===== src/rtl/seg_pkg.sv =====
// Shared definitions for the seven-segment scan controller: FSM encoding,
// hex segment codes ({a,b,c,d,e,f,g,dp} = [7:0]) and idle output levels.
package seg_pkg;

  typedef enum logic [1:0] {
    ST_RST  = 2'd0,
    ST_SHOW = 2'd1,
    ST_GAP  = 2'd2
  } state_t;

  localparam logic [7:0] SEG_OFF = 8'h00;
  localparam logic [3:0] COM_OFF = 4'b1111;

  // Element i is the active-high code for hex digit i; dp bit is left clear.
  localparam logic [15:0][7:0] SEG_CODE = {
    8'h8E, 8'h9E, 8'h7A, 8'h9C, 8'h3E, 8'hEE, 8'hF6, 8'hFE,
    8'hE0, 8'hBE, 8'hB6, 8'h66, 8'hF2, 8'hDA, 8'h60, 8'hFC
  };

endpackage


===== src/rtl/seg_hex_decoder.sv =====
// Combinational hex nibble to seven-segment decoder, {a..g} on seg[6:0].
module seg_hex_decoder
  import seg_pkg::*;
(
  input  logic [3:0] digit,
  output logic [6:0] seg
);

  logic [7:0] code;

  always_comb begin
    code = SEG_CODE[digit];
    seg  = code[7:1];
  end

endmodule


===== src/rtl/seg_scan_ctrl.sv =====
// Four-digit seven-segment scan controller with a double-buffered display
// value loaded at frame boundaries and optional leading-zero blanking.
module seg_scan_ctrl
  import seg_pkg::*;
#(
  parameter int DWELL = 4,
  parameter int BLANK = 1
) (
  input  logic        clk_1k,
  input  logic        resetn,
  input  logic        wr_valid,
  output logic        wr_ready,
  input  logic [15:0] wr_data,
  input  logic [3:0]  wr_dp,
  input  logic        blank_lz,
  output logic [3:0]  seg_com,
  output logic [7:0]  seg_data,
  output logic        frame_done
);

  localparam int CMAX  = (DWELL > BLANK) ? DWELL : BLANK;
  localparam int CNT_W = $clog2(CMAX + 1);

  state_t           state, state_nx;
  logic [1:0]       idx, idx_nx;
  logic [CNT_W-1:0] cnt, cnt_nx;

  logic [15:0] disp, disp_nx, pend;
  logic [3:0]  dp, dp_nx, pend_dp;
  logic        pend_full;
  logic        boundary;

  logic [3:0]  com_nx;
  logic [7:0]  data_nx;
  logic        fd_nx;
  logic [3:0]  nibble;
  logic [6:0]  seg_a2g;
  logic        lz;

  // Last cycle of digit 3 closes the frame: final GAP cycle, or final SHOW
  // cycle when there is no gap.
  function automatic logic is_last(state_t s, logic [1:0] i, logic [CNT_W-1:0] c);
    if (i != 2'd3) return 1'b0;
    if (BLANK > 0) return (s == ST_GAP) && (int'(c) == BLANK - 1);
    return (s == ST_SHOW) && (int'(c) == DWELL - 1);
  endfunction

  always_ff @(posedge clk_1k or negedge resetn) begin
    if (!resetn) begin
      state <= ST_RST;
      idx   <= 2'd0;
      cnt   <= '0;
    end else begin
      state <= state_nx;
      idx   <= idx_nx;
      cnt   <= cnt_nx;
    end
  end

  always_comb begin
    state_nx = state;
    idx_nx   = idx;
    cnt_nx   = cnt + 1'b1;
    case (state)
      ST_RST: begin
        state_nx = ST_SHOW;
        idx_nx   = 2'd0;
        cnt_nx   = '0;
      end
      ST_SHOW: begin
        if (int'(cnt) == DWELL - 1) begin
          cnt_nx = '0;
          if (BLANK > 0) state_nx = ST_GAP;
          else           idx_nx   = idx + 2'd1;
        end
      end
      ST_GAP: begin
        if (int'(cnt) == BLANK - 1) begin
          cnt_nx   = '0;
          state_nx = ST_SHOW;
          idx_nx   = idx + 2'd1;
        end
      end
      default: begin
        state_nx = ST_RST;
        idx_nx   = 2'd0;
        cnt_nx   = '0;
      end
    endcase
  end

  // Outputs are registered from next-cycle values so they line up with the
  // state they describe, including a display swap at the boundary edge.
  always_comb begin
    boundary = is_last(state, idx, cnt);
    disp_nx  = (boundary && pend_full) ? pend    : disp;
    dp_nx    = (boundary && pend_full) ? pend_dp : dp;
    nibble   = disp_nx[{idx_nx, 2'b00} +: 4];
  end

  seg_hex_decoder u_dec (
    .digit (nibble),
    .seg   (seg_a2g)
  );

  always_comb begin
    case (idx_nx)
      2'd1:    lz = (disp_nx[15:4]  == 12'h000);
      2'd2:    lz = (disp_nx[15:8]  == 8'h00);
      2'd3:    lz = (disp_nx[15:12] == 4'h0);
      default: lz = 1'b0;
    endcase
    com_nx  = COM_OFF;
    data_nx = SEG_OFF;
    if (state_nx == ST_SHOW) begin
      com_nx  = ~(4'b0001 << idx_nx);
      data_nx = {(blank_lz && lz) ? 7'd0 : seg_a2g, dp_nx[idx_nx]};
    end
    fd_nx = is_last(state_nx, idx_nx, cnt_nx);
  end

  always_ff @(posedge clk_1k or negedge resetn) begin
    if (!resetn) begin
      seg_com    <= COM_OFF;
      seg_data   <= SEG_OFF;
      frame_done <= 1'b0;
    end else begin
      seg_com    <= com_nx;
      seg_data   <= data_nx;
      frame_done <= fd_nx;
    end
  end

  // A pending value can only be consumed while wr_ready is low, so consume
  // and capture never coincide.
  always_ff @(posedge clk_1k or negedge resetn) begin
    if (!resetn) begin
      disp      <= 16'h0000;
      dp        <= 4'b0000;
      pend      <= 16'h0000;
      pend_dp   <= 4'b0000;
      pend_full <= 1'b0;
    end else begin
      disp <= disp_nx;
      dp   <= dp_nx;
      if (boundary && pend_full) begin
        pend_full <= 1'b0;
      end else if (wr_valid && !pend_full) begin
        pend      <= wr_data;
        pend_dp   <= wr_dp;
        pend_full <= 1'b1;
      end
    end
  end

  assign wr_ready = ~pend_full;

endmodule


===== config.mk =====
export PLATFORM = ihp-sg13g2
export DESIGN_NAME = seg_scan_ctrl
export DESIGN_NICKNAME = d
export VERILOG_FILES = /design/src/rtl/seg_pkg.sv /design/src/rtl/seg_hex_decoder.sv /design/src/rtl/seg_scan_ctrl.sv
export SDC_FILE = /design/constraint.sdc
export NUM_CORES = 1
export LEC_CHECK = 0
export ABC_AREA = 1
export BUFFER_PORTS_ARGS = -buffer_cell sg13g2_buf_4
export CAP_MARGIN = 25
export CORE_ASPECT_RATIO = 1.25
export CORE_MARGIN = 17
export CORE_UTILIZATION = 62
export CTS_CLUSTER_SIZE = 6
export DETAILED_ROUTE_END_ITERATION = 10
export HOLD_SLACK_MARGIN = 0.02
export PLACE_DENSITY = 0.87
export SYNTH_ARGS = -nofsm -noshare
export SYNTH_HDL_FRONTEND = slang
export SYNTH_SLANG_ARGS = --single-unit

===== constraint.sdc =====
create_clock -name clk_1k -period 4.3 [get_ports clk_1k]
set_clock_uncertainty 0.2 [all_clocks]
set_input_delay 0.43 -clock clk_1k [delete_from_list [all_inputs] [get_ports clk_1k]]
set_output_delay 0.43 -clock clk_1k [all_outputs]
set_load 0.05 [all_outputs]

===== ihp-sg13g2_excerpts/config.mk =====
# Some lines of ihp-sg13g2/config.mk
# A value set with ?= is a default, which the design's own settings replace.
export DONT_USE_CELLS += \
sg13g2_lgcp_1 \
sg13g2_sighold \
sg13g2_slgcp_1 \
sg13g2_dfrbp_2
export CORE_MARGIN ?= 17.5
export PLACE_DENSITY ?= 0.65
export MIN_ROUTING_LAYER    ?= Metal2
export MAX_ROUTING_LAYER    ?= Metal5

===== ihp-sg13g2_excerpts/tech.lef =====
# Some lines of ihp-sg13g2/lef/sg13g2_tech.lef
LAYER Metal2
  TYPE ROUTING ;
  DIRECTION VERTICAL ;
  PITCH 0.48 ;
  WIDTH 0.20 ;
END Metal2
LAYER Metal3
  TYPE ROUTING ;
  DIRECTION HORIZONTAL ;
  PITCH 0.42 ;
  WIDTH 0.20 ;
END Metal3
LAYER Metal4
  TYPE ROUTING ;
  DIRECTION VERTICAL ;
  PITCH 0.48 ;
  WIDTH 0.20 ;
END Metal4
LAYER Metal5
  TYPE ROUTING ;
  DIRECTION HORIZONTAL ;
  PITCH 0.42 ;
  WIDTH 0.20 ;
END Metal5
# Some lines of ihp-sg13g2/lef/sg13g2_stdcell.lef
SITE CoreSite
  CLASS CORE ;
  SIZE 0.48 BY 3.78 ;
END CoreSite

===== ihp-sg13g2_excerpts/setRC.tcl =====
# Some lines of ihp-sg13g2/setRC.tcl
# Resistance in kohm and capacitance in pF, per um of wire. Final timing uses extracted values instead.
set_layer_rc -layer Metal2 -resistance 2.53519E-03 -capacitance 1.69121E-04
set_layer_rc -layer Metal3 -resistance 1.54329E-03 -capacitance 1.82832E-04
set_layer_rc -layer Metal4 -resistance 6.31424E-04 -capacitance 1.66454E-04
set_layer_rc -layer Metal5 -resistance 6.84051E-04 -capacitance 8.57431E-05
set_wire_rc -signal -resistance 2.07259E-03 -capacitance 1.73072E-04
set_wire_rc -clock -resistance 2.48603E-03 -capacitance 1.44812E-04

===== ihp-sg13g2_excerpts/cells.lib =====
/* Parts of the Liberty data used for synthesis and timing (excerpt, values as in the source). It
   holds, for a selection of cell families, the type with the most instances after synthesis of the
   first run. It also covers part of the worst setup path after layout of the first run. Some of
   that path's arcs have their delay table, with only the index points near the path's slews and
   loads. Other cells, attributes and tables are omitted. */
/* ihp-sg13g2/lib/sg13g2_stdcell_typ_1p20V_25C.lib */
library (sg13g2_stdcell_typ_1p20V_25C) {
  delay_model : table_lookup;
  capacitive_load_unit (1,pf);
  leakage_power_unit : "1pW";
  time_unit : "1ns";
  voltage_unit : "1V";
  nom_temperature : 25;
  nom_voltage : 1.2;
  operating_conditions (sg13g2_stdcell_typ_1p20V_25C) {
    process : 1;
    temperature : 25;
    voltage : 1.2;
  }
  lu_table_template (TIMING_DELAY_7x7ds1) {
    variable_1 : input_net_transition;
    variable_2 : total_output_net_capacitance;
  }
  cell (sg13g2_buf_1) {
    area : 7.2576;
    pin (X) {
      direction : "output";
      function : "A";
      timing () {
        related_pin : "A";
        timing_sense : positive_unate;
        timing_type : combinational;
        cell_fall (TIMING_DELAY_7x7ds1) {
          index_1 ("0.0966, 0.174");
          index_2 ("0.001, 0.0234, 0.039, 0.0648");
          values ( \
            "0.0854813, 0.142136, 0.177085, 0.234525", \
            "0.105421, 0.163464, 0.198522, 0.256115" \
          );
        }
      }
    }
    pin (A) {
      direction : "input";
      capacitance : 0.00226339;
    }
  }
  cell (sg13g2_dfrbpq_1) {
    area : 48.9888;
    cell_leakage_power : 510.516;
    pin (Q) {
      direction : "output";
      function : "IQ";
      timing () {
        related_pin : "CLK";
        timing_sense : non_unate;
        timing_type : rising_edge;
        cell_fall (TIMING_DELAY_7x7ds1) {
          index_1 ("0.0186, 0.0966");
          index_2 ("0.001, 0.0234");
          values ( \
            "0.154285, 0.209118", \
            "0.191894, 0.246853" \
          );
        }
      }
    }
    pin (CLK) {
      direction : "input";
      capacitance : 0.00276968;
    }
    pin (D) {
      direction : "input";
      capacitance : 0.00141962;
    }
    pin (RESET_B) {
      direction : "input";
      capacitance : 0.00508666;
    }
    ff (IQ,IQN) {
      clear : "RESET_B'";
      clocked_on : "CLK";
      next_state : "D";
    }
  }
  cell (sg13g2_inv_1) {
    area : 5.4432;
    cell_leakage_power : 63.0032;
    pin (Y) {
      direction : "output";
      function : "!(A)";
    }
    pin (A) {
      direction : "input";
      capacitance : 0.00286745;
    }
  }
  cell (sg13g2_nand2_1) {
    area : 7.2576;
    cell_leakage_power : 81.2456;
    pin (Y) {
      direction : "output";
      function : "!(A*B)";
      timing () {
        related_pin : "B";
        timing_sense : negative_unate;
        timing_type : combinational;
        cell_rise (TIMING_DELAY_7x7ds1) {
          index_1 ("0.0186, 0.0966, 0.174");
          index_2 ("0.001, 0.0234");
          values ( \
            "0.0264791, 0.090237", \
            "0.0522366, 0.133473", \
            "0.0659379, 0.1681" \
          );
        }
      }
    }
    pin (A) {
      direction : "input";
      capacitance : 0.00288593;
    }
    pin (B) {
      direction : "input";
      capacitance : 0.00297812;
    }
  }
  cell (sg13g2_nand2b_2) {
    area : 14.5152;
    pin (Y) {
      direction : "output";
      function : "!(!A_N*B)";
      timing () {
        related_pin : "B";
        timing_sense : negative_unate;
        timing_type : combinational;
        cell_fall (TIMING_DELAY_7x7ds1) {
          index_1 ("0.0186, 0.0966, 0.174");
          index_2 ("0.001, 0.0468");
          values ( \
            "0.0274965, 0.129096", \
            "0.0485484, 0.170376", \
            "0.0602434, 0.206255" \
          );
        }
      }
    }
    pin (A_N) {
      direction : "input";
      capacitance : 0.00219968;
    }
    pin (B) {
      direction : "input";
      capacitance : 0.00561566;
    }
  }
  cell (sg13g2_nor2_1) {
    area : 7.2576;
    cell_leakage_power : 82.9235;
    pin (Y) {
      direction : "output";
      function : "!(A+B)";
    }
    pin (A) {
      direction : "input";
      capacitance : 0.00304068;
    }
    pin (B) {
      direction : "input";
      capacitance : 0.00291906;
    }
  }
  cell (sg13g2_nor2_2) {
    area : 10.8864;
    pin (Y) {
      direction : "output";
      function : "!(A+B)";
      timing () {
        related_pin : "A";
        timing_sense : negative_unate;
        timing_type : combinational;
        cell_rise (TIMING_DELAY_7x7ds1) {
          index_1 ("0.0186, 0.0966, 0.174");
          index_2 ("0.001, 0.0234");
          values ( \
            "0.0393946, 0.106203", \
            "0.0627281, 0.136898", \
            "0.0745904, 0.16073" \
          );
        }
      }
    }
    pin (A) {
      direction : "input";
      capacitance : 0.00580332;
    }
    pin (B) {
      direction : "input";
      capacitance : 0.00560432;
    }
  }
  cell (sg13g2_o21ai_1) {
    area : 9.072;
    pin (Y) {
      direction : "output";
      function : "!((A1+A2)*B1)";
      timing () {
        related_pin : "A2";
        timing_sense : negative_unate;
        timing_type : combinational;
        cell_rise (TIMING_DELAY_7x7ds1) {
          index_1 ("0.0186, 0.0966, 0.174");
          index_2 ("0.001, 0.0234");
          values ( \
            "0.0584838, 0.216364", \
            "0.0878974, 0.251992", \
            "0.108542, 0.286795" \
          );
        }
      }
    }
    pin (A1) {
      direction : "input";
      capacitance : 0.00337155;
    }
    pin (A2) {
      direction : "input";
      capacitance : 0.0033406;
    }
    pin (B1) {
      direction : "input";
      capacitance : 0.00320963;
    }
  }
}

# ---- Yosys cells after proc, flatten, opt, wreduce, memory -nomap -nowiden
# Memories as Yosys holds them, arrays and structs flattened.
# Index checks and enable logic that the tools add are counted.
dict set report classes {
  eq_ne 10
  magnitude_cmp 2
  add_sub_neg 2
  reduce_logical 14
  muxes 25
  bitwise 3
  n_shift 2
}
# op n
set ops {}
lappend ops {{$mux 16} 1}
lappend ops {{$mux 8} 2}
lappend ops {{$shiftx 16x5->4} 1}
lappend ops {{$logic_not 12->1} 1}
lappend ops {{$mux 1} 9}
lappend ops {{$eq 2x2->1 const B} 4}
lappend ops {{$logic_not 8->1} 1}
lappend ops {{$mux 4} 2}
lappend ops {{$mux 7} 1}
lappend ops {{$eq 2x1->1 const B} 3}
lappend ops {{$logic_not 3->1} 2}
lappend ops {{$mux 2} 3}
lappend ops {{$mux 3} 2}
lappend ops {{$pmux 2 s3} 1}
lappend ops {{$pmux 3 s2} 1}
lappend ops {{$logic_and 1x1->1} 5}
lappend ops {{$lt 4x5->1 const B} 1}
lappend ops {{$logic_not 4->1} 1}
lappend ops {{$ne 2x2->1 const B} 2}
lappend ops {{$not 4->4} 1}
lappend ops {{$pmux 2 s2} 1}
lappend ops {{$shl 1x2->4 const A} 1}
lappend ops {{$add 3x1->3 const B} 1}
lappend ops {{$eq 3x3->1 const B} 1}
lappend ops {{other kinds (9)} 10}
dict set report totals {
  word_cells 70
  output_inout_bits 14
  regBits 61
  in_bits 24
  mem_bits_ro 128
  memories 1
}
# memory depth word_bits read_ports rd_clocked_by_memory_dff wr line
set memory_table {}
lappend memory_table {{(name not given)} 16 8 1 0 0 seg_hex_decoder.sv:12} ;# code = SEG_CODE[digit];

# ---- Depth between registers and ports, before layout
# Gate-level depths: netlist of the first run.
dict set report depth {
  depth_word 10
  depth_mapped 17
}

# ---- By module
# Synthesis of the first run repeated with hierarchy kept, for this count alone.
dict set report hier_totals {
  hier_cells 282
  hier_area_um2 5103.6
}
# mod instances cells_per_inst area_per_inst_um2
set by_module_without_submodules {}
lappend by_module_without_submodules {seg_scan_ctrl 1 247 4749.8}
lappend by_module_without_submodules {seg_hex_decoder 1 35 353.8}

# ---- Worst setup path before layout of the first run
# No wires, ideal clock.
dict set report synth_timing {
  path_kind {flip-flop to flip-flop}
  from {reg cnt[0]}
  to {reg seg_data[7]}
  setup_ps 118
  path_stages_with_launch 14
  arrival_time_ps 1296
  setup_slack_ps 2686
  synth_period_minus_slack_ps 1614
  t_required_ps 3982
  path_cell_list {dfrbpq_1 -> nor2_2 -> nand2_2 -> nor2_2 -> nand2_2 -> buf_4 -> buf_8 -> o21ai_1 -> nand2_1 -> nand2_1 -> nand2b_2 -> a21o_1 -> nor2b_1 -> nor2_1}
}
dict set report synth_via {
  elab_chain_len 10
}
# item line
set synth_lines {}
lappend synth_lines {{start: declaration} seg_scan_ctrl.sv:26} ;# logic [CNT_W-1:0] cnt, cnt_nx;
lappend synth_lines {{start signal: assignment} seg_scan_ctrl.sv:56} ;# cnt <= cnt_nx;
lappend synth_lines {{$logic_not 3->1} {seg_scan_ctrl.sv:44, seg_scan_ctrl.sv:78}}
lappend synth_lines {{$logic_and 1x1->1} seg_scan_ctrl.sv:44} ;# if (BLANK > 0) return (s == ST_GAP) && (int'(c) == BLANK - 1);
lappend synth_lines {{$mux 1} seg_scan_ctrl.sv:44}
lappend synth_lines {{$logic_and 1x1->1} seg_scan_ctrl.sv:96} ;# disp_nx = (boundary && pend_full) ? pend : disp;
lappend synth_lines {{$mux 16} seg_scan_ctrl.sv:96}
lappend synth_lines {{$shiftx 16x5->4, or another cell as far along} seg_scan_ctrl.sv:98} ;# nibble = disp_nx[{idx_nx, 2'b00} +: 4];
lappend synth_lines {{$mem_v2 16x8 / $pmux 1 s3 (equally long branches)} --}
lappend synth_lines {{$mux 8 (not written as such) / $logic_and 1x1->1 (equally long branches)} {seg_hex_decoder.sv:12, seg_scan_ctrl.sv:117}}
lappend synth_lines {{$mux 7} seg_scan_ctrl.sv:117} ;# data_nx = {(blank_lz && lz) ? 7'd0 : seg_a2g, dp_nx[idx_nx]};
lappend synth_lines {{$mux 8 *} seg_scan_ctrl.sv:115} ;# if (state_nx == ST_SHOW) begin
lappend synth_lines {{net data_nx[7]} seg_scan_ctrl.sv:34} ;# logic [7:0] data_nx;
lappend synth_lines {{end signal: assignment} seg_scan_ctrl.sv:129} ;# seg_data <= data_nx;
lappend synth_lines {{end: declaration} seg_scan_ctrl.sv:17} ;# output logic [7:0] seg_data,
# The timed path passes the listed nets; every way through them passes the cells marked *. The select of a mux whose other input is x is not followed.
# A chain may end at the register's enable or synchronous reset.

# ---- Worst setup path after layout of the first run
dict set report layout_timing {
  from {reg cnt[0]}
  to {reg seg_data[4]}
}
# Same word-level chain as after synthesis.

# ---- Cells and area after synthesis of the first run, for the excerpt's cell types
# cell_type n area_um2
set synth_cell_usage {}
lappend synth_cell_usage {nand2_1 63 457.2}
lappend synth_cell_usage {dfrbpq_1 61 2988.3}
lappend synth_cell_usage {inv_1 37 201.4}
lappend synth_cell_usage {nor2_1 33 239.5}
lappend synth_cell_usage {o21ai_1 19 172.4}
lappend synth_cell_usage {buf_1 6 43.5}
lappend synth_cell_usage {nor2_2 5 54.4}
lappend synth_cell_usage {nand2b_2 1 14.5}
lappend synth_cell_usage {{other types (20)} 99 1079.6}
lappend synth_cell_usage {{all cells} 324 5250.9}

# ---- Worst setup path after layout of the first run, arc by arc
# Extracted parasitics: loads include the wires, and delays are computed at the effective capacitance, not at the whole load.
dict set report layout_path_start {
  path_kind {flip-flop to flip-flop}
  launch_clk_at_ns 0.3314
}
# cell_type pins edges input_wire_delay_ns in_slew_ns load_pF cell_delay_ns out_arrival_ns
set layout_arcs {}
lappend layout_arcs {dfrbpq_1 {CLK -> Q} {rise -> fall} 0.0000 0.0304 0.0170 0.1990 0.5304}
lappend layout_arcs {nor2_2 {A -> Y} {fall -> rise} 0.0001 0.0600 0.0112 0.0839 0.6144}
lappend layout_arcs {nand2_2 {A -> Y} {rise -> fall} 0.0001 0.0660 0.0158 0.0770 0.6916}
lappend layout_arcs {nor2_2 {B -> Y} {fall -> rise} 0.0001 0.0638 0.0320 0.1442 0.8360}
lappend layout_arcs {nand2_2 {A -> Y} {rise -> fall} 0.0006 0.1476 0.0285 0.1384 0.9750}
lappend layout_arcs {buf_1 {A -> X} {fall -> fall} 0.0007 0.1153 0.0328 0.1682 1.1439}
lappend layout_arcs {buf_1 {A -> X} {fall -> fall} 0.0004 0.1076 0.0380 0.1775 1.3218}
lappend layout_arcs {o21ai_1 {A2 -> Y} {fall -> rise} 0.0002 0.1230 0.0089 0.1542 1.4763}
lappend layout_arcs {nand2_1 {A -> Y} {rise -> fall} 0.0000 0.1346 0.0107 0.1130 1.5893}
lappend layout_arcs {nand2_1 {B -> Y} {fall -> rise} 0.0001 0.0888 0.0066 0.0696 1.6590}
lappend layout_arcs {nand2b_2 {B -> Y} {rise -> fall} 0.0001 0.0516 0.0295 0.1047 1.7638}
lappend layout_arcs {nand2_1 {B -> Y} {fall -> rise} 0.0002 0.1014 0.0113 0.0910 1.8550}
lappend layout_arcs {nand3_1 {B -> Y} {rise -> fall} 0.0000 0.0703 0.0074 0.1108 1.9659}
lappend layout_arcs {nor2b_1 {B_N -> Y} {fall -> fall} 0.0001 0.0940 0.0022 0.0941 2.0601}
dict set report layout_path_end {
  arrival_time_ns 2.0601
  t_required_ns 4.3160
  setup_slack_ns 2.2559
}

==> flow_metrics.py, run 1 <==
metrics = {
    "outcome": {
        "status": "finished, violations left",
        "violations": "fanout limit",
    },
    "floorplan": {
        "initial_core_util": 0.655,
        "dieHeight_microns": 137,
        "core.rowCount": 26,
        "fp.coreArea_sq_um": 8020,
        "taps": 0,
        "io_pins": 38,
        "chipWidth_microns": 116,
        "die_area_sq_um": 15900,
    },
    "sta": {
        "fin_tns_setup_ns": 0,
        "drv_fanout": 1,
        "finalHoldViolCount": 0,
        "fmax_mhz": 489,
        "rsz0062_at_grt": "false",
        "setup_viol": 0,
        "setup_slack_ns": 2.26,
        "worst_pin_slew_ns": 0.251,
        "period_needed_ns": 2.04,
        "max-slew-margin-rel": 0.900,
        "fin_crit_sh": 0.475,
        "slew_violations": 0,
    },
    "clocking": {
        "cts_sinks": 61,
        "root_buffer": "buf_4",
        "path_clk_slew_ns": 0.03,
        "post-cts-setup-buffers": 0,
        "cts_tree": "built",
        "cts_inserted_buffers": 17,
        "ctsLongestPathBuffers": 2,
        "cts_htree_levels": 4,
        "clock_latency_ns": 0.33,
        "postCtsResizedCells": 0,
        "holdBufCountCts": 0,
    },
    "global_routing": {
        "grt_max_degree": 17,
        "grt_pass1_wl_mm": 14.4,
        "track_usage": 0.0823,
        "grt_pass1_vias": 2240,
        "grt_remaining_overflow": 0,
        "antenna_found_initial": 0,
    },
    "placed_design": {
        "numPortBuffers": 37,
        "preCtsSetupSlack_ns": 2.30,
        "dp_hpwl_mm": 6.95,
        "gp_congestion": 0.479,
    },
    "synthesis": {
        "avgSynthCellArea_sq_um": 16.2,
        "synth.net_count": 348,
        "ys_ff_latch": 61,
        "yosysWarnings": 1,
        "seq_area_frac_synth": 0.569,
        "netlist_instances": 324,
        "synth_cell_types": 28,
        "synth_area_sq_um": 5250,
    },
    "final_layout": {
        "multi_input_comb_area_sq_um": 1930,
        "nNetsFinal": 412,
        "seq_area_sq_um": 2990,
        "fillers": 337,
        "antenna_cells": 0,
        "area_growth_pct": 18.5,
        "drive_gt1_frac": 0.190,
    },
    "route": {
        "wl_metal3_mm": 3.40,
        "avgRoutedWirePerCell_microns": 22.5,
        "firstDrtPassIters": 4,
        "viasPerCell": 5.84,
        "postRouteAntennaNets": 0,
        "drtIter0Drc": 130,
        "vias": 2272,
        "routed-wl-metal4_microns": 324,
        "drc": 0,
        "routed_wl_mm": 8.76,
        "wl_metal2_mm": 5.03,
    },
    "worst_setup_path": {
        "path_max_fanout": 8,
        "arrival_ns": 2.06,
        "crit_type": "flop to flop",
        "end_kind": "flop",
        "cp-start-kind": "flop",
        "cp_data_required_time_ns": 4.32,
    },
    "pwr": {
        "ir_worst_vdd_mv": 6.52,
        "report.power.total_uw": 1760,
        "p_leak_uw": 0.158,
        "power_density_nw_per_um2": 283,
    },
    "job": {
        "maxCapViolCount": 0,
    },
    "hold_path": {
        "hp-class": "input port to flop",
    },
}
worst max-delay path, cell delays in order (launching register included):
cell and delay, ns:
dfrbpq_1 0.20, nor2_2 0.08, nand2_2 0.08, nor2_2 0.14, nand2_2 0.14, buf_1 0.17, buf_1 0.18, o21ai_1 0.15
nand2_1 0.11, nand2_1 0.07, nand2b_2 0.10, nand2_1 0.09, nand3_1 0.11, nor2b_1 0.09
through the flow:
step	area, sq um	utilization	instances	hold WS (ns)
2_1_floorplan	5250	-	324	0.0634
3_3_place_gp	5820	0.725	369	0.0743
3_5_place_dp	5820	0.725	369	0.0808
4_1_cts	6220	0.776	389	0.0671
5_1_grt	6220	0.776	389	0.0460
6_report	6220	0.776	389	0.0746
placed cells by master (no fill, tap or decap):
master    instances
nand2b_2          1
inv_1            40
nand2_2           8
inv_4             1
nand3_1          15
a221oi_1          1
and2_1            2
nand2_1          63
nor2_1           33
buf_8            16
inv_2             3
mux2_1           13
a21o_1            1
o21ai_1          19
nor2b_2           1
and3_1            1
nand4_1           1
a21oi_1          20
buf_1            17
dfrbpq_1         61
nor2_2            5
nor3_1            2
buf_4            38
a21oi_2           1
nand2b_1         13
nor4_1            2
or2_1             1
nor2b_1          10
cell type report:
class | instances | area share
clock buffer | 17 | 0.0630
inverter | 41 | 0.0376
sequential | 61 | 0.480
timing repair buffer | 54 | 0.106
clock inverter | 3 | 0.00262
multi-input combinational | 213 | 0.310
logic make-up (layout without fill, tap and decap cells):
| logic type | Yosys count | in the layout | share of synthesized area |
|---|---|---|---|
| mux | 13 | 13 | 0.0449 |
| flops | 61 | 61 | 0.569 |
| simple gates | 158 | 158 | 0.248 |
| buf+inv | 50 | 115 | 0.0629 |
| compound gates | 42 | 42 | 0.0753 |
worst paths after layout:
kind	start	depth (start not counted)	end	slack (ns)
max in group asynchronous	resetn	4	pend_full	3.03
worst min register to register	cnt[0]	1	cnt[0]	0.09
worst min-delay path	wr_data[5]	3	pend[5]	0.07
min in group asynchronous	resetn	1	pend[7]	0.10
worst max register to register	cnt[0]	13	seg_data[4]	2.26
worst max-delay path	cnt[0]	13	seg_data[4]	2.26
metal layers:
metal	vias to the layer above	part of all wire	GRT usage
Metal5	-	0	0
Metal4	0	0.037	0.00176
Metal3	65	0.39	0.112
Metal2	1002	0.57	0.231
Metal1	1205	-	-
cell usage after synthesis:
cell type | count | area (sq um)
inv_4 | 1 | 10.9
nor2_1 | 33 | 240
a21oi_1 | 20 | 181
a221oi_1 | 1 | 14.5
nor3_1 | 2 | 18.1
mux2_1 | 13 | 236
nor4_1 | 2 | 21.8
nand2_2 | 8 | 87.1
inv_2 | 3 | 21.8
o21ai_1 | 19 | 172
inv_1 | 37 | 201
nand4_1 | 1 | 10.9
nand2_1 | 63 | 457
buf_8 | 1 | 23.6
or2_1 | 1 | 9.07
nor2_2 | 5 | 54.4
buf_4 | 2 | 29.0
nand2b_2 | 1 | 14.5
buf_1 | 6 | 43.5
and3_1 | 1 | 12.7
and2_1 | 2 | 18.1
nand2b_1 | 13 | 118
nand3_1 | 15 | 136
a21oi_2 | 1 | 14.5
a21o_1 | 1 | 12.7
dfrbpq_1 | 61 | 2990
nor2b_1 | 10 | 90.7
nor2b_2 | 1 | 12.7
sequential cells by signal, indices dropped and copies added, names as in the netlist:
name,count
cnt,3
state,2
frame_done,1
seg_data,8
pend_full,1
pend,16
seg_com,4
idx,2
pend_dp,4
disp,16
dp,4
power breakdown:
part,switching [uW],internal [uW]
Combinational,196,134
Clock,152,282
Sequential,37.9,962
Note: power is estimated with default switching activity, not from simulation.
==> run 2: changes to the inputs <==
--- a/config.mk
+++ b/config.mk
@@ -5,16 +5,16 @@
 export SDC_FILE = /design/constraint.sdc
 export NUM_CORES = 1
 export LEC_CHECK = 0
-export ABC_AREA = 1
+export ABC_AREA = 0
 export BUFFER_PORTS_ARGS = -buffer_cell sg13g2_buf_4
 export CAP_MARGIN = 25
 export CORE_ASPECT_RATIO = 1.25
 export CORE_MARGIN = 17
-export CORE_UTILIZATION = 62
+export CORE_UTILIZATION = 57
 export CTS_CLUSTER_SIZE = 6
 export DETAILED_ROUTE_END_ITERATION = 10
 export HOLD_SLACK_MARGIN = 0.02
-export PLACE_DENSITY = 0.87
+export PLACE_DENSITY = 0.82
 export SYNTH_ARGS = -nofsm -noshare
 export SYNTH_HDL_FRONTEND = slang
 export SYNTH_SLANG_ARGS = --single-unit
==> constraint.sdc (replaced) <==
create_clock -name clk_1k -period 2 [get_ports clk_1k]
set_clock_uncertainty 0.2 [all_clocks]
set_input_delay 0.2 -clock clk_1k [delete_from_list [all_inputs] [get_ports clk_1k]]
set_output_delay 0.2 -clock clk_1k [all_outputs]
set_load 0.05 [all_outputs]
==> flow_metrics.py, run 2 <==
metrics = {
    "synthesis": {
        "synth.most_common_cell": "dfrbpq_1",
        "synthTopCellsByCount": "dfrbpq_1 (61), mux2_1 (41), inv_1 (12), nor2_1 (12), o21ai_1 (11)",
        "avgSynthCellArea_sq_um": 23.0,
        "yosysWarnings": 1,
        "synth_cell_types": 27,
        "yosys.area.top_type": "dfrbpq_1",
        "netlist_instances": 216,
        "seq_area_frac_synth": 0.602,
        "synth.net_count": 240,
        "ys_ff_latch": 61,
        "ys.flop_type": "dfrbpq_1",
        "synth_top_area_share": 0.602,
        "yosys-top-cells-area": "dfrbpq_1 (60%), mux2_1 (15%), mux4_1 (3.8%)",
        "synth_area_sq_um": 4970,
    },
    "placed_design": {
        "gp_congestion": 0.458,
        "numPortBuffers": 37,
        "preCtsSetupSlack_ns": 0.0450,
        "dp_hpwl_mm": 5.74,
    },
    "clocking": {
        "clock_latency_ns": 0.33,
        "cts_inserted_buffers": 17,
        "path_clk_slew_ns": 0.03,
        "root_buffer": "buf_4",
        "cts_sinks": 61,
        "cts_tree": "built",
        "ctsLongestPathBuffers": 2,
        "cts_htree_levels": 4,
    },
    "worst_setup_path": {
        "worstRegToRegCells": 9,
        "arrival_ns": 1.89,
        "crit_type": "flop to flop",
        "end_kind": "flop",
        "rrSetupSlack_ns": 0.1,
        "cp_data_required_time_ns": 1.99,
        "cp-start-kind": "flop",
        "r2r-end": "seg_data[4]",
        "r2r-start": "state[0]",
        "path_max_fanout": 8,
    },
    "floorplan": {
        "initial_core_util": 0.586,
        "die_area_sq_um": 16300,
        "taps": 0,
        "core.rowCount": 27,
        "fp.coreArea_sq_um": 8480,
        "io_pins": 38,
        "chipWidth_microns": 118,
        "dieHeight_microns": 138,
    },
    "final_layout": {
        "nNetsFinal": 342,
        "seq_area_sq_um": 2990,
        "drive_gt1_frac": 0.191,
        "final_common_cell": "dfrbpq_1",
        "antenna_cells": 0,
        "fillers": 333,
        "multi_input_comb_area_sq_um": 1770,
        "area_growth_pct": 28.9,
        "layout_common_cells": "dfrbpq_1 (61), mux2_1 (41), buf_4 (40)",
        "top_regs": "disp: 16 flops, pend: 16 flops, seg_data: 8 flops",
    },
    "route": {
        "firstDrtPassIters": 4,
        "avgRoutedWirePerCell_microns": 24.8,
        "vias": 1875,
        "drc": 0,
        "routed_wl_mm": 7.91,
        "postRouteAntennaNets": 0,
        "drtIter0Drc": 136,
        "viasPerCell": 5.88,
    },
    "hold_path": {
        "hold_path_depth": 5,
        "hp-class": "input port to flop",
        "min-delay-start": "blank_lz",
        "hold_end": "seg_data[6]",
    },
    "pwr": {
        "power_density_nw_per_um2": 490,
        "ir_worst_vdd_mv": 4.90,
        "report.power.total_uw": 3140,
        "p_leak_uw": 0.188,
    },
    "sta": {
        "fmax_mhz": 526,
        "setup_viol": 0,
        "fin_crit_sh": 0.950,
        "worst_pin_slew_ns": 0.449,
        "finalHoldViolCount": 0,
        "max-slew-margin-rel": 0.821,
        "period_needed_ns": 1.90,
        "setup_slack_ns": 0.0998,
        "hold_ws_ns": 0.0809,
        "slew_violations": 0,
        "drv_fanout": 1,
    },
    "global_routing": {
        "grt_pass1_vias": 1936,
        "grt_remaining_overflow": 0,
        "grt_max_degree": 17,
        "antenna_found_initial": 0,
        "grt_pass1_wl_mm": 12.6,
        "track_usage": 0.0716,
    },
    "outcome": {
        "violations": "fanout limit",
        "status": "finished, violations left",
    },
    "job": {
        "maxCapViolCount": 0,
    },
}
-- run 2: worst max path at each step --
stage | startpoint | end | slack [ns] | depth (start not counted)
3_5_place_dp | cnt[2] | seg_data[5] | 0.04 | 8
4_1_cts | cnt[2] | seg_data[2] | 0.04 | 9
5_1_grt | state[0] | seg_data[5] | -0.0002 | 8
2_1_floorplan | cnt[2] | seg_data[7] | 0.22 | 9
3_3_place_gp | cnt[2] | seg_data[4] | 0.07 | 8
6_report | state[0] | seg_data[4] | 0.1 | 9
-- run 2: stage by stage --
step,util,area (sq um),std cells,setup TNS [ns]
floorplan,-,4970,216,0
global placement,0.658,5570,270,0
detailed placement,0.658,5570,270,0
CTS,0.748,6340,312,0
global route,0.756,6400,319,-0.000207
finish,0.756,6400,319,0
-- run 2: cells by family (layout without fill, tap and decap cells) --
| family | after synthesis | after routing | share of synthesized area |
|---|---|---|---|
| AOI/OAI and AO/OA | 28 | 28 | 0.0614 |
| xor gates and xnor gates | 3 | 3 | 0.00877 |
| buffers and inverters | 24 | 127 | 0.0449 |
| DFF | 61 | 61 | 0.602 |
| muxes | 46 | 46 | 0.188 |
| and+or+nand+nor | 54 | 54 | 0.0953 |
-- run 2: critical path, stage by stage, from the launching register on --
cell and delay (ns):
dfrbpq_1 0.20, nand2b_1 0.11, or4_2 0.31, buf_4 0.14
mux2_1 0.15, mux4_1 0.23, buf_1 0.12, nor2_1 0.06
a21o_1 0.12, a221oi_1 0.12
-- run 2: layer usage --
layer / track usage / routed length [microns] / part of all wire
Metal4: 0.000867 / 176 / 0.022
Metal3: 0.100 / 3000 / 0.38
Metal5: 0 / 0 / 0
Metal2: 0.198 / 4730 / 0.60
-- run 2: repair_timing --
| item | in CTS | in global routing |
|---|---|---|
| resized for setup | 0 | 3 |
| endpoints found under the setup margin | 0 | 7 |
| hold buffers | 22 | 0 |
| endpoints found under the hold margin | 24 | 0 |
| setup buffers | 0 | 7 |
-- run 2: area by class of cell --
class                      instances  share of cell area
clock inverter                     3             0.00255
multi-input combinational        131               0.276
sequential                        61               0.467
inverter                          14              0.0130
clock buffer                      17              0.0612
timing repair buffer              93               0.181
-- run 2: report_power, final --
group	internal, uW	switching (uW)
logic	180	170
clock network	606	324
registers	1800	53.5
total	2590	548
==> run 3: changes to the inputs <==
--- a/config.mk
+++ b/config.mk
@@ -15,6 +15,7 @@
 export DETAILED_ROUTE_END_ITERATION = 10
 export HOLD_SLACK_MARGIN = 0.02
 export PLACE_DENSITY = 0.82
+export RECOVER_POWER = 100
 export SYNTH_ARGS = -nofsm -noshare
 export SYNTH_HDL_FRONTEND = slang
 export SYNTH_SLANG_ARGS = --single-unit
==> flow_metrics.py, run 3 (synthesis results as in run 2) <==
metrics = {
    "outcome": {
        "status": "finished, violations left",
        "violations": "fanout limit",
    },
    "worst_setup_path": {
        "cp-start-kind": "flop",
        "rrSetupSlack_ns": 0.1,
        "crit_type": "flop to flop",
        "arrival_ns": 1.88,
        "r2r-start": "cnt[2]",
        "r2r-end": "seg_data[5]",
        "path_max_fanout": 8,
        "cp_data_required_time_ns": 1.98,
        "end_kind": "flop",
        "worstRegToRegCells": 8,
    },
    "floorplan": {
        "die_area_sq_um": 16300,
        "dieHeight_microns": 138,
        "io_pins": 38,
        "initial_core_util": 0.586,
        "core.rowCount": 27,
        "chipWidth_microns": 118,
        "fp.coreArea_sq_um": 8480,
        "taps": 0,
    },
    "sta": {
        "fmax_mhz": 526,
        "finalHoldViolCount": 0,
        "setup_slack_ns": 0.0997,
        "worst_pin_slew_ns": 0.453,
        "slew_violations": 0,
        "fin_tns_setup_ns": 0,
        "max-slew-margin-rel": 0.819,
        "fin_crit_sh": 0.950,
        "period_needed_ns": 1.90,
        "drv_fanout": 1,
        "setup_viol": 0,
    },
    "placed_design": {
        "dp_hpwl_mm": 5.74,
        "numPlacedInstances": 270,
        "preCtsSetupSlack_ns": 0.0450,
        "gp_congestion": 0.458,
        "numPortBuffers": 37,
    },
    "clocking": {
        "cts_sinks": 61,
        "cts_tree": "built",
        "cts_inserted_buffers": 17,
        "ctsLongestPathBuffers": 2,
        "cts_htree_levels": 4,
        "root_buffer": "buf_4",
        "clock_latency_ns": 0.33,
        "path_clk_slew_ns": 0.03,
    },
    "final_layout": {
        "final_common_cell": "dfrbpq_1",
        "layout_common_cells": "dfrbpq_1 (61), buf_1 (47), mux2_1 (41)",
        "area_growth_pct": 26.7,
        "top_regs": "disp: 16 flops, pend: 16 flops, seg_data: 8 flops",
        "fin_cells": 319,
        "drive_gt1_frac": 0.138,
        "nNetsFinal": 342,
        "antenna_cells": 0,
    },
    "hold_path": {
        "hold_end": "seg_data[6]",
        "hp-class": "input port to flop",
        "min-delay-start": "blank_lz",
        "hold_path_depth": 5,
    },
    "route": {
        "wl_metal2_mm": 4.64,
        "viasPerCell": 5.96,
        "wl_metal3_mm": 3.01,
        "avgRoutedWirePerCell_microns": 24.7,
        "drtIter0Drc": 126,
        "top_layer": "Metal4",
        "postRouteAntennaNets": 0,
        "drc": 0,
        "routed-wl-metal4_microns": 239,
        "firstDrtPassIters": 4,
        "vias": 1901,
        "routed_wl_mm": 7.88,
    },
    "global_routing": {
        "antenna_found_initial": 0,
        "track_usage": 0.0716,
        "grt_remaining_overflow": 0,
        "grt_pass1_wl_mm": 12.6,
        "grt_max_degree": 17,
        "grt_pass1_vias": 1936,
    },
    "pwr": {
        "power_density_nw_per_um2": 494,
        "ir_worst_vdd_mv": 4.90,
        "internal_power_uw": 2560,
        "p_clk_frac": 0.298,
        "comb_power_share": 0.105,
        "switchingPower_uw": 542,
        "switching_share": 0.175,
        "power_frac_seq": 0.597,
        "p_leak_uw": 0.191,
    },
    "job": {
        "maxCapViolCount": 0,
    },
}
==> run 3: cell count changes in the layout (fill, tap and decap cells not counted), sizes merged <==
cell	change
dlygate4sd2	+1
buf	-1
==> run 3: layer usage <==
layer / GRT usage / vias to the layer above
Metal1: - / 1023
Metal2: 0.198 / 838
Metal3: 0.100 / 40
Metal4: 0.000867 / 0
Metal5: 0 / -
==> run 3: what timing repair did <==
item	4_1_cts	5_1_grt
setup endpoints to repair	0	7
endpoints found under the hold margin	24	0
hold buffers	22	0
setup buffers	0	7
resized for setup	0	3
==> run 3: layout make-up <==
type | count | area, sq um
Inverter | 14 | 83.5
Sequential cell | 61 | 2990
Timing Repair Buffer | 93 | 1050
Multi-Input combinational cell | 131 | 1770
Clock inverter | 3 | 16.3
Clock buffer | 17 | 392
Fill cell | 347 | 2180
==> run 3: worst max-delay path, cell delays in order, from the launching register on <==
cell and delay (ns):
dfrbpq_1 0.18, or3_1 0.16, or4_2 0.28, buf_1 0.12
mux2_1 0.16, mux4_1 0.27, buf_1 0.13, nor2b_1 0.08
a221oi_1 0.15
==> run 3: how the worst max path moves through the flow <==
stage / endpoint / startpoint / slack (ns) / depth (start not counted)
after global placement: seg_data[4] / cnt[2] / 0.07 / 8
after detailed placement: seg_data[5] / cnt[2] / 0.04 / 8
final: seg_data[5] / cnt[2] / 0.1 / 8
after global routing: seg_data[5] / state[0] / -0.0002 / 8
after floorplan: seg_data[7] / cnt[2] / 0.22 / 9
after CTS: seg_data[2] / cnt[2] / 0.04 / 9
==> run 3: through the flow <==
step	total power (uW)	utilization	hold slack, ns	cell area, sq um
2_1_floorplan	2050	-	0.0849	4970
6_report	3110	0.743	0.0883	6290
5_1_grt	3220	0.743	0.0921	6290
3_3_place_gp	2180	0.658	0.109	5570
4_1_cts	3150	0.748	0.0705	6340
3_5_place_dp	2190	0.658	0.112	5570
==> run 3: power by group through the flow <==
stage | Sequential (uW) | Clock [uW] | Combinational [uW]
3_5_place_dp | 1870 | 0 | 317
5_1_grt | 1870 | 997 | 352
4_1_cts | 1860 | 944 | 345
3_3_place_gp | 1870 | 0 | 310
2_1_floorplan | 1910 | 0 | 143
6_report | 1850 | 927 | 325
